--- src/rtl/vdma_pkg.sv ---
// Shared VDMA frame-store definitions: pointer width, reset slots and the
// one-hot rotate used by both write and read base loops.
package vdma_pkg;

    localparam int PTR_W = 5;
    localparam logic [PTR_W-1:0] WR_PTR_RST = 5'b00001;
    localparam logic [PTR_W-1:0] RD_PTR_RST = 5'b00010;

    // Rotate a one-hot slot left, wrapping at bit n-1 instead of PTR_W-1.
    function automatic logic [PTR_W-1:0] rotl_onehot(input logic [PTR_W-1:0] p,
                                                      input int n);
        logic [PTR_W-1:0] r;
        r = '0;
        for (int i = 0; i < PTR_W; i++) begin
            if (i < n) begin
                if (i == n - 1)
                    r[0] = r[0] | p[i];
                else
                    r[(i + 1) % PTR_W] = p[i];
            end
        end
        return r;
    endfunction

endpackage

--- src/rtl/ptr_sync.sv ---
// Brings the reader's one-hot slot into the write clock domain and only
// accepts it once it has been stable and legal for a full compare cycle.
module ptr_sync
    import vdma_pkg::*;
#(
    parameter int BUF_NUM = 3
) (
    input  logic             clk,
    input  logic             rst,
    input  logic [PTR_W-1:0] d,
    output logic [PTR_W-1:0] q
);

    localparam logic [PTR_W-1:0] SLOT_MASK = PTR_W'((1 << BUF_NUM) - 1);

    logic [PTR_W-1:0] s1;
    logic [PTR_W-1:0] s2;
    logic [PTR_W-1:0] s3;
    logic             accept;

    // A multi-bit bus can be caught mid-transition; equality across two
    // stages plus a legality check filters out torn samples.
    assign accept = (s2 == s3) && $onehot(s2) && ((s2 & ~SLOT_MASK) == '0);

    always_ff @(posedge clk or posedge rst) begin
        if (rst) begin
            s1 <= RD_PTR_RST;
            s2 <= RD_PTR_RST;
            s3 <= RD_PTR_RST;
            q  <= RD_PTR_RST;
        end else begin
            s1 <= d;
            s2 <= s1;
            s3 <= s2;
            if (accept)
                q <= s2;
        end
    end

endmodule

--- src/rtl/wr_base_loop.sv ---
// Write-side frame-buffer pointer manager: picks the next S2MM slot away from
// the reader's slot and publishes only frames with exactly VACTIVE lines.
module wr_base_loop
    import vdma_pkg::*;
#(
    parameter int BUF_NUM = 3,
    parameter int VACTIVE = 1080,
    parameter int LCNT_W  = 12
) (
    input  logic             wclk,
    input  logic             wr_rst,
    input  logic             vsync,
    input  logic             de,
    input  logic [PTR_W-1:0] rd_curr_point,
    output logic [PTR_W-1:0] wr_curr_point,
    output logic [PTR_W-1:0] last_next_point,
    output logic             frame_done,
    output logic             frame_drop
);

    logic              vs_q1, vs_q2;
    logic              de_q1, de_q2;
    logic              vs_rise, de_fall;
    logic [LCNT_W-1:0] lcnt;
    logic [LCNT_W-1:0] lcnt_inc;
    logic [LCNT_W-1:0] lcnt_eval;
    logic              good;
    logic              armed;
    logic [PTR_W-1:0]  rd_sync;
    logic [PTR_W-1:0]  rot1;
    logic [PTR_W-1:0]  nxt;

    ptr_sync #(
        .BUF_NUM(BUF_NUM)
    ) u_ptr_sync (
        .clk(wclk),
        .rst(wr_rst),
        .d  (rd_curr_point),
        .q  (rd_sync)
    );

    assign vs_rise   = vs_q1 & ~vs_q2;
    assign de_fall   = ~de_q1 & de_q2;
    assign lcnt_inc  = (lcnt == '1) ? lcnt : lcnt + 1'b1;
    // A line ending in the same cycle as vsync still belongs to this frame.
    assign lcnt_eval = de_fall ? lcnt_inc : lcnt;
    assign good      = (lcnt_eval == LCNT_W'(VACTIVE));
    assign rot1      = rotl_onehot(wr_curr_point, BUF_NUM);
    assign nxt       = (rot1 == rd_sync) ? rotl_onehot(rot1, BUF_NUM) : rot1;

    always_ff @(posedge wclk or posedge wr_rst) begin
        if (wr_rst) begin
            vs_q1           <= 1'b0;
            vs_q2           <= 1'b0;
            de_q1           <= 1'b0;
            de_q2           <= 1'b0;
            lcnt            <= '0;
            armed           <= 1'b0;
            wr_curr_point   <= WR_PTR_RST;
            last_next_point <= RD_PTR_RST;
            frame_done      <= 1'b0;
            frame_drop      <= 1'b0;
        end else begin
            vs_q1      <= vsync;
            vs_q2      <= vs_q1;
            de_q1      <= de;
            de_q2      <= de_q1;
            frame_done <= 1'b0;
            frame_drop <= 1'b0;

            if (vs_rise)
                lcnt <= '0;
            else if (de_fall)
                lcnt <= lcnt_inc;

            // The first vsync after reset only aligns us to a frame boundary.
            if (vs_rise) begin
                if (!armed) begin
                    armed <= 1'b1;
                end else if (good) begin
                    last_next_point <= wr_curr_point;
                    wr_curr_point   <= nxt;
                    frame_done      <= 1'b1;
                end else begin
                    frame_drop <= 1'b1;
                end
            end
        end
    end

endmodule

--- config.mk ---
export PLATFORM = ihp-sg13g2
export DESIGN_NAME = wr_base_loop
export DESIGN_NICKNAME = d
export VERILOG_FILES = /design/src/rtl/vdma_pkg.sv /design/src/rtl/ptr_sync.sv /design/src/rtl/wr_base_loop.sv
export SDC_FILE = /design/constraint.sdc
export NUM_CORES = 1
export LEC_CHECK = 0
export BUFFER_PORTS_ARGS = -buffer_cell sg13g2_buf_2
export CORE_ASPECT_RATIO = 1.25
export CORE_UTILIZATION = 57
export CTS_CLUSTER_SIZE = 6
export DETAILED_ROUTE_END_ITERATION = 8
export GPL_ROUTABILITY_DRIVEN = 0
export PLACE_DENSITY_LB_ADDON = 0.15
export SYNTH_ARGS = -nofsm -noshare
export SYNTH_HDL_FRONTEND = slang
export SYNTH_SLANG_ARGS = --single-unit
--- constraint.sdc ---
create_clock -name wclk -period 1.96 [get_ports wclk]
set_input_delay 0.392 -clock wclk [delete_from_list [all_inputs] [get_ports wclk]]
set_output_delay 0.392 -clock wclk [all_outputs]
set_load 0.02 [all_outputs]
==> impl_metrics.env, run 1 <==
export IMPL_post_drt_via_cell_ratio=6.383
export IMPL_cts_buffers=9
export IMPL_yosysMostFrequentCell="dfrbpq_1"
export IMPL_cts_root_buf="buf_4"
export IMPL_initial_utilization_pct=60.10
export IMPL_drt_total_wl_um=4827
export IMPL_rows=22
export IMPL_synth_compound_area_share_pct=5.987
export IMPL_vias=1283
export IMPL_holdPathEnd="u_ptr_sync.s2[1]"
export IMPL_dpl_hpwl_um=3620
export IMPL_n_fill_cell=271
export IMPL_first_pass_iters=4
export IMPL_drtIter0Drc=90
export IMPL_cellPowerDensity_nw_per_um2=448.3
export IMPL_rsz0062_at_grt="no"
export IMPL_postCtsSetupRepairBufs=0
export IMPL_grt_ovfl_total=0
export IMPL_netlist_area_um2=3455
export IMPL_whs_ns=0.1895
export IMPL_dpl_cell_area_um2=3622
export IMPL_cp_start_kind="register"
export IMPL_leakagePower_uw=0.1436
export IMPL_fp_dieH_um=122.0
export IMPL_worstPathMaxFanout=7
export IMPL_cts_max_path_buffers=2
export IMPL_crit_type="reg -> reg"
export IMPL_whs_path_depth=0
export IMPL_antenna_cells=0
export IMPL_drv_cap=0
export IMPL_synth_cells=168
export IMPL_synth_xor_area_share_pct=2.101
export IMPL_r2r_end="wr_curr_point[0]"
export IMPL_finClkSkew_ns=0.005293
export IMPL_fin_setup_tns_ns=0
export IMPL_synthTopCellsByCount="dfrbpq_1 (45), a21oi_1 (13), nor2_1 (11)"
export IMPL_fin_crit_ns=1.690
export IMPL_finalMaxSlewViolations=0
export IMPL_ioPinCount=21
export IMPL_clk_latency_ns=0.22
export IMPL_synth_seq_cells=45
export IMPL_fmax_ghz=0.5918
export IMPL_cp_data_arrival_time_ns=1.80
export IMPL_finalPower_uw=1694
export IMPL_final_instance_count_excl_fill=201
export IMPL_cts_repair_resized=0
export IMPL_synth_comb_area_leader="simple AND/OR/NAND/NOR gates"
export IMPL_syn_area_per_cell_um2=20.56
export IMPL_drive_gt1_share_pct=15.92
export IMPL_port_buffers=16
export IMPL_synth_main_ff_cell="dfrbpq_1"
export IMPL_setup_violations=0
export IMPL_yosysSeqAreaShare_pct=63.81
export IMPL_grt_max_degree=9
export IMPL_rrSetupSlack_ns=0.27
export IMPL_dp_cells=189
export IMPL_clk_pin_slew_worst_paths_ns=0.05
export IMPL_synth_area_leaders="dfrbpq_1 (64%), mux2_1 (3.7%), a21oi_1 (3.4%)"
export IMPL_worstRegToRegCells=6
export IMPL_relSlewSlack_pct=78.78
export IMPL_worstMarginPinSlew_ns=0.5321
export IMPL_hold_path_startpoint="u_ptr_sync.s1[1]"
export IMPL_num_tap_cells=0
export IMPL_syn2layout_area_growth_pct=9.401
export IMPL_nets=209
export IMPL_postRouteAntennaNets=0
export IMPL_crit_path_end_kind="register"
export IMPL_track_usage_pct=5.822
export IMPL_reg2reg_from="lcnt[1]"
export IMPL_period_share_pct=86.21
export IMPL_synth_top_cell_by_area="dfrbpq_1"
export IMPL_cts_tree="built"
export IMPL_hold_class="reg -> reg"
export IMPL_grt_pass1_vias=1310
export IMPL_cp_required_ns=2.07
export IMPL_drc=0
export IMPL_grt_pass1_wl_um=7912
export IMPL_synthSimpleGateAreaFrac_pct=18.43
export IMPL_hold_violations=0
export IMPL_ir_drop_uv=2127
export IMPL_outcome="completed"
export IMPL_yosysTopAreaCellShare_pct=63.81
export IMPL_die_area_um2=12770
export IMPL_wire_per_inst_um=24.01
export IMPL_core_area_um2=5748
export IMPL_cts_hold_buf=0
export IMPL_clock_sinks=45
export IMPL_htreeDepth=3
export IMPL_antenna_found_initial=0
export IMPL_ys_warn_count=1
export IMPL_fanout_violations=0
export IMPL_fin_area_um2=3779
export IMPL_synth_cell_types=26
export IMPL_die_w_um=104.6
export IMPL_synth_mux_area_share_pct=5.987
per-layer routing:
layer   global-route usage (%)  wire, um  up-vias
Metal3                   7.992      1888       20
Metal1                       -         -      679
Metal2                   16.54      2834      584
Metal5                       0         0        -
Metal4                       0       104        0
layout make-up:
class	count	area, um^2	area share (%)
Clock buffer	9	130.6	3.457
Clock inverter	3	16.33	0.4321
Inverter	10	54.43	1.440
Multi-Input combinational cell	105	1134	30.00
Sequential cell	45	2205	58.33
Tie cell	4	29.03	0.7681
Timing Repair Buffer	25	210.5	5.569
power by group:
part | internal (uW) | switching, uW
registers | 1260 | 13.7
logic | 23.6 | 32.3
clock network | 173 | 194
cell usage in the layout (no fill, tap or decap), types with 9 or more instances in the layout:
master,Yosys,layout
a21oi_1,13,13
inv_1,10,13
nand2_1,9,9
nor2_1,11,11
nor3_1,10,10
buf_4,2,9
buf_2,0,16
buf_1,5,9
dfrbpq_1,45,45
state kept, by name (all words and copies together), names as in the netlist:
name             count
lcnt                12
u_ptr_sync.q         5
u_ptr_sync.s1        5
u_ptr_sync.s2        5
u_ptr_sync.s3        5
last_next_point      3
wr_curr_point        3
armed                1
de_q1                1
de_q2                1
frame_done           1
frame_drop           1
vs_q1                1
vs_q2                1
how the worst max path moves through the flow:
stage | cells after the start | from | slack (ns) | to
after floorplan | 7 | lcnt[1] | 0.42 | wr_curr_point[0]
after global placement | 6 | lcnt[1] | 0.25 | wr_curr_point[0]
after detailed placement | 6 | lcnt[1] | 0.19 | wr_curr_point[0]
after CTS | 6 | lcnt[1] | 0.18 | wr_curr_point[0]
after global routing | 6 | lcnt[1] | 0.09 | wr_curr_point[0]
final | 6 | lcnt[1] | 0.27 | wr_curr_point[0]
kinds of logic after synthesis:
family          after synthesis
flops                        45
mux                          11
compound gates               22
simple gates                 67
buf+inv                      17
other cells                   1
xor+xnor                      5
worst max-delay path: stages, from the launching register on:
cell and delay, ns:
dfrbpq_1 0.23, nand3_1 0.27, nor4_1 0.22, mux2_1 0.24, nor4_2 0.32, mux2_1 0.18, and4_1 0.12
per-stage QoR:
stage | setup slack [ns] | utilization, %
final | 0.2703 | 65.75
after global routing | 0.08675 | 65.75
after CTS | 0.1759 | 65.56
after detailed placement | 0.1874 | 63.01
after global placement | 0.2542 | 63.01
after floorplan | 0.4243 | -
(Power assumes the default switching activity.)
==> run 2: changes to the inputs <==
Settings changed: CORE_ASPECT_RATIO 1.25 to 0.75, GPL_ROUTABILITY_DRIVEN 0 to 1, PLACE_DENSITY set to 0.9, PLACE_DENSITY_LB_ADDON 0.15 to not set.
==> run 2 against run 1 <==
Against the previous run: setup slack lost 0.066 ns; highest routed layer unchanged; largest power group unchanged; sequential cell count stayed put; global-route usage grew 0.056 points; die area is 0.18% higher; power fell by 0.16%.
==> impl_metrics.env, run 2 (synthesis gave the netlist of run 1 again) <==
export IMPL_outcome="completed"
export IMPL_finClkSkew_ns=0.004503
export IMPL_regArea_um2=2205
export IMPL_worstPathMaxFanout=7
export IMPL_clk_pin_slew_worst_paths_ns=0.05
export IMPL_finalMaxSlewViolations=0
export IMPL_initial_utilization_pct=60.22
export IMPL_p_int_uw=1455
export IMPL_finalPower_uw=1691
export IMPL_ioPinCount=21
export IMPL_reg2reg_from="lcnt[1]"
export IMPL_dpl_hpwl_um=3651
export IMPL_cts_max_path_buffers=2
export IMPL_rrSetupSlack_ns=0.20
export IMPL_r2r_end="wr_curr_point[0]"
export IMPL_period_share_pct=89.57
export IMPL_cellPowerDensity_nw_per_um2=446.5
export IMPL_pwr_share_comb_pct=3.4
export IMPL_first_pass_iters=4
export IMPL_endpoint="wr_curr_point[0]"
export IMPL_drc=0
export IMPL_layout_commonest_cell="dfrbpq_1"
export IMPL_grt_pass1_vias=1324
export IMPL_drive_gt1_share_pct=16.34
export IMPL_mostFrequentLayoutCells="dfrbpq_1 (45), buf_2 (17), inv_1 (13), a21oi_1 (13), nor2_1 (11)"
export IMPL_syn2layout_area_growth_pct=9.664
export IMPL_num_tap_cells=0
export IMPL_crit_path_start="lcnt[1]"
export IMPL_die_w_um=124.9
export IMPL_power_frac_clock_pct=21.4
export IMPL_fin_crit_ns=1.755
export IMPL_track_usage_pct=5.878
export IMPL_pwr_share_seq_pct=75.1
export IMPL_worstMarginPinSlew_ns=0.5543
export IMPL_clock_sinks=45
export IMPL_p_switching_uw=236.8
export IMPL_grt_ovfl_total=0
export IMPL_die_area_um2=12790
export IMPL_grt_max_degree=9
export IMPL_relSlewSlack_pct=77.89
export IMPL_postCtsSetupRepairBufs=0
export IMPL_antenna_cells=0
export IMPL_hold_class="reg -> reg"
export IMPL_grt_pass1_wl_um=8208
export IMPL_drtIter0Drc=112
export IMPL_ir_drop_uv=3190
export IMPL_worstRegToRegCells=6
export IMPL_rsz0062_at_grt="no"
export IMPL_drt_total_wl_um=4839
export IMPL_rows=17
export IMPL_hold_violations=0
export IMPL_clk_latency_ns=0.23
export IMPL_port_buffers=16
export IMPL_leakagePower_uw=0.1410
export IMPL_wire_per_inst_um=23.96
export IMPL_top_register="lcnt"
export IMPL_cts_buffers=9
export IMPL_setup_violations=0
export IMPL_core_area_um2=5737
export IMPL_n_fill_cell=266
export IMPL_nets=210
export IMPL_fmax_ghz=0.5696
export IMPL_postRouteAntennaNets=0
export IMPL_gp_congestion=0.4919
export IMPL_crit_path_end_kind="register"
export IMPL_fanout_violations=0
export IMPL_switching_share_pct=14.00
export IMPL_fin_setup_tns_ns=0
export IMPL_fp_dieH_um=102.4
export IMPL_vias=1244
export IMPL_multi_input_area_um2=1134
export IMPL_largest_reg_flops=12
export IMPL_cp_required_ns=2.07
export IMPL_cp_data_arrival_time_ns=1.86
export IMPL_drv_cap=0
export IMPL_crit_type="reg -> reg"
export IMPL_htreeDepth=3
export IMPL_cts_root_buf="buf_4"
export IMPL_cp_start_kind="register"
export IMPL_post_drt_via_cell_ratio=6.158
export IMPL_antenna_found_initial=0
export IMPL_cts_tree="built"
==> run 2: worst min-delay path by stage <==
stage          cells past startpoint          endpoint  slack, ns        startpoint
3_3_place_gp                       0  u_ptr_sync.s2[0]       0.19  u_ptr_sync.s1[0]
4_1_cts                            0  u_ptr_sync.s2[0]       0.20  u_ptr_sync.s1[0]
3_5_place_dp                       0  u_ptr_sync.s2[3]       0.19  u_ptr_sync.s1[3]
5_1_grt                            0  u_ptr_sync.s2[1]       0.20  u_ptr_sync.s1[1]
2_1_floorplan                      0  u_ptr_sync.s2[0]       0.18  u_ptr_sync.s1[0]
6_report                           0  u_ptr_sync.s2[0]       0.20  u_ptr_sync.s1[0]
==> run 2: cell type report <==
type / count / area share, %
inverter: 10 / 1.437
sequential: 45 / 58.19
multi-input combinational: 105 / 29.93
tie: 4 / 0.7663
clock buffer: 9 / 3.448
clock inverter: 3 / 0.4310
timing repair buffer: 26 / 5.795
==> run 2: metal layers <==
layer   wire length [um]  track usage [%]  share of wire (%)  up-vias
Metal1                 -                -                  -      684
Metal2              2773            15.85                 57      542
Metal3              1957            8.598                 40       18
Metal4               109                0                2.3        0
Metal5                 0                0                  0        -
==> run 2: power groups by stage <==
stage | clock (uW) | combinational, uW | sequential [uW]
finish | 363 | 57.7 | 1270
global route | 408 | 64.6 | 1270
CTS | 372 | 57.9 | 1270
detailed placement | 0 | 57.1 | 1290
global placement | 0 | 53.4 | 1280
floorplan | 0 | 40.6 | 1280
==> run 2: repair_timing <==
item | in CTS | in global routing
hold buffers | 0 | 0
resized for setup | 0 | 1
endpoints found under the setup margin | 0 | 1
==> run 2: critical path: stages, from the launching register on <==
cell      delay, ns
dfrbpq_1       0.23
nand3_1        0.30
nor4_2         0.26
mux2_2         0.24
nor4_2         0.30
mux2_1         0.18
and4_1         0.13
==> run 2: per-stage QoR <==
stage | hold WS, ns | instance area (um^2) | setup WS [ns] | instances | utilization [%]
final | 0.1965 | 3788 | 0.2045 | 202 | 66.03
after global routing | 0.2016 | 3788 | 0.08129 | 202 | 66.03
after CTS | 0.1965 | 3778 | 0.1034 | 202 | 65.84
after detailed placement | 0.1859 | 3631 | 0.1542 | 190 | 63.28
after global placement | 0.1853 | 3631 | 0.2709 | 190 | 63.28
after floorplan | 0.1836 | 3476 | 0.4243 | 171 | -
==> run 3: changes to the inputs <==
Settings changed: PLACE_DENSITY 0.9 to 0.81, SETUP_SLACK_MARGIN set to 0.5.
==> run 3 against run 2 <==
Against the previous run: combinational power rose by 16%; critical path depth rose by 2; die area did not move; via count rose by 6.2%; clock-buffer cell count did not move; final cell count rose by 5.9%; sequential power barely moved; worst hold slack got worse by 0.0057 ns.
==> impl_metrics.env, run 3 (synthesis gave the netlist of run 1 again) <==
export IMPL_outcome="completed"
export IMPL_grt_pass1_wl_um=8258
export IMPL_reg2reg_from="lcnt[2]"
export IMPL_leakagePower_uw=0.1365
export IMPL_vias=1321
export IMPL_drc=0
export IMPL_fin_setup_tns_ns=0
export IMPL_relSlewSlack_pct=78.03
export IMPL_rows=17
export IMPL_ir_drop_uv=4267
export IMPL_largest_reg_flops=12
export IMPL_post_drt_via_cell_ratio=6.173
export IMPL_n_fill_cell=252
export IMPL_crit_type="reg -> reg"
export IMPL_period_share_pct=73.45
export IMPL_r2r_end="wr_curr_point[2]"
export IMPL_wire_per_inst_um=24.26
export IMPL_die_area_um2=12790
export IMPL_clk_pin_slew_worst_paths_ns=0.05
export IMPL_postRouteAntennaNets=0
export IMPL_cp_data_arrival_time_ns=1.54
export IMPL_antenna_found_initial=0
export IMPL_multi_input_area_um2=1159
export IMPL_cts_buffers=9
export IMPL_finClkSkew_ns=0.006722
export IMPL_drt_total_wl_um=5191
export IMPL_ioPinCount=21
export IMPL_layout_commonest_cell="dfrbpq_1"
export IMPL_cellPowerDensity_nw_per_um2=431.7
export IMPL_fin_crit_ns=1.440
export IMPL_rsz0062_at_grt="yes"
export IMPL_hold_violations=0
export IMPL_num_tap_cells=0
export IMPL_holdPathEnd="u_ptr_sync.s2[3]"
export IMPL_port_buffers=16
export IMPL_mostFrequentLayoutCells="dfrbpq_1 (41), buf_1 (18), buf_2 (16)"
export IMPL_worstRegToRegCells=8
export IMPL_worstMarginPinSlew_ns=0.5508
export IMPL_htreeDepth=3
export IMPL_fp_dieH_um=102.4
export IMPL_drtIter0Drc=60
export IMPL_initial_utilization_pct=60.22
export IMPL_cp_start_kind="register"
export IMPL_core_area_um2=5737
export IMPL_finalMaxSlewViolations=0
export IMPL_worstPathMaxFanout=5
export IMPL_grt_pass1_vias=1329
export IMPL_hold_class="reg -> reg"
export IMPL_syn2layout_area_growth_pct=13.92
export IMPL_drv_cap=0
export IMPL_clock_sinks=45
export IMPL_cts_root_buf="buf_4"
export IMPL_rrSetupSlack_ns=0.52
export IMPL_setup_violations=0
export IMPL_cp_required_ns=2.06
export IMPL_top_register="lcnt"
export IMPL_antenna_cells=0
export IMPL_grt_ovfl_total=0
export IMPL_die_w_um=124.9
export IMPL_fanout_violations=0
export IMPL_clk_latency_ns=0.22
export IMPL_regArea_um2=2212
export IMPL_finalPower_uw=1699
export IMPL_first_pass_iters=4
export IMPL_nets=222
export IMPL_track_usage_pct=5.902
export IMPL_fmax_ghz=0.6946
export IMPL_hold_path_startpoint="u_ptr_sync.s1[3]"
export IMPL_cts_max_path_buffers=2
export IMPL_whs_path_depth=0
export IMPL_cts_tree="built"
export IMPL_grt_max_degree=9
export IMPL_gp_congestion=0.5028
export IMPL_crit_path_end_kind="register"
export IMPL_drive_gt1_share_pct=20.56
export IMPL_dpl_hpwl_um=3538
export IMPL_final_util_pct=68.60
run 3: cell types whose count changed in the layout (fill, tap and decap cells not counted), moves of 2 or more:
cell / change
nand2_1: -2
buf_4: +4
dfrbpq_1: -4
nand2_2: +2
buf_1: +9
dfrbpq_2: +4
run 3: worst max-delay path, stage by stage, from the launching register on:
cell and delay, ns:
dfrbpq_1 0.22, nand3_1 0.09, buf_4 0.10, buf_1 0.11, o21ai_1 0.11, nand3_1 0.13, nor4_1 0.23, nand2_1 0.16
mux2_1 0.17
run 3: stage by stage:
stage	instances	hold slack, ns	setup WS, ns	instance area (um^2)
floorplan	171	0.1836	0.5021	3487
global placement	190	0.1840	0.3295	3640
detailed placement	190	0.1842	0.2315	3640
CTS	207	0.1943	0.5063	3836
global route	214	0.1993	0.4375	3935
finish	214	0.1908	0.5204	3935
run 3: layout make-up:
type | count | share of cell area, %
inverters | 10 | 1.383
tie cells | 4 | 0.7377
flip-flops and latches | 45 | 56.20
multi-input cells | 105 | 29.46
repair buffers | 38 | 8.483
clock buffers | 9 | 3.320
clock inverters | 3 | 0.4149
run 3: repair_timing:
action | in CTS | in global routing
endpoints found under the hold margin | 0 | 0
setup buffers | 5 | 7
setup endpoints to repair | 7 | 7
gates resized for setup | 1 | 10
pin swaps | 4 | 7
hold buffers | 0 | 0
run 3: per-layer routing:
| layer | GRT usage (%) | wire length [um] | vias up |
|---|---|---|---|
| Metal1 | - | - | 705 |
| Metal2 | 15.71 | 2805 | 587 |
| Metal3 | 8.792 | 2218 | 29 |
| Metal4 | 0 | 167 | 0 |
| Metal5 | 0 | 0 | - |
run 3: worst max-delay path by stage:
stage             from            endpoint  slack, ns  cells after the start
2_1_floorplan  lcnt[0]    wr_curr_point[0]       0.50                      7
3_3_place_gp   lcnt[1]    wr_curr_point[0]       0.33                      6
3_5_place_dp   lcnt[1]    wr_curr_point[0]       0.23                      6
4_1_cts        lcnt[0]    wr_curr_point[2]       0.51                      7
5_1_grt          de_q1  last_next_point[0]       0.44                      7
6_report       lcnt[2]    wr_curr_point[2]       0.52                      8
run 3: power by group:
part / total (uW) / switching, uW / internal [uW]
Combinational: 66.8 / 38.0 / 28.9
Clock: 360 / 187 / 173
Sequential: 1270 / 12.7 / 1260
Total: 1700 / 238 / 1460
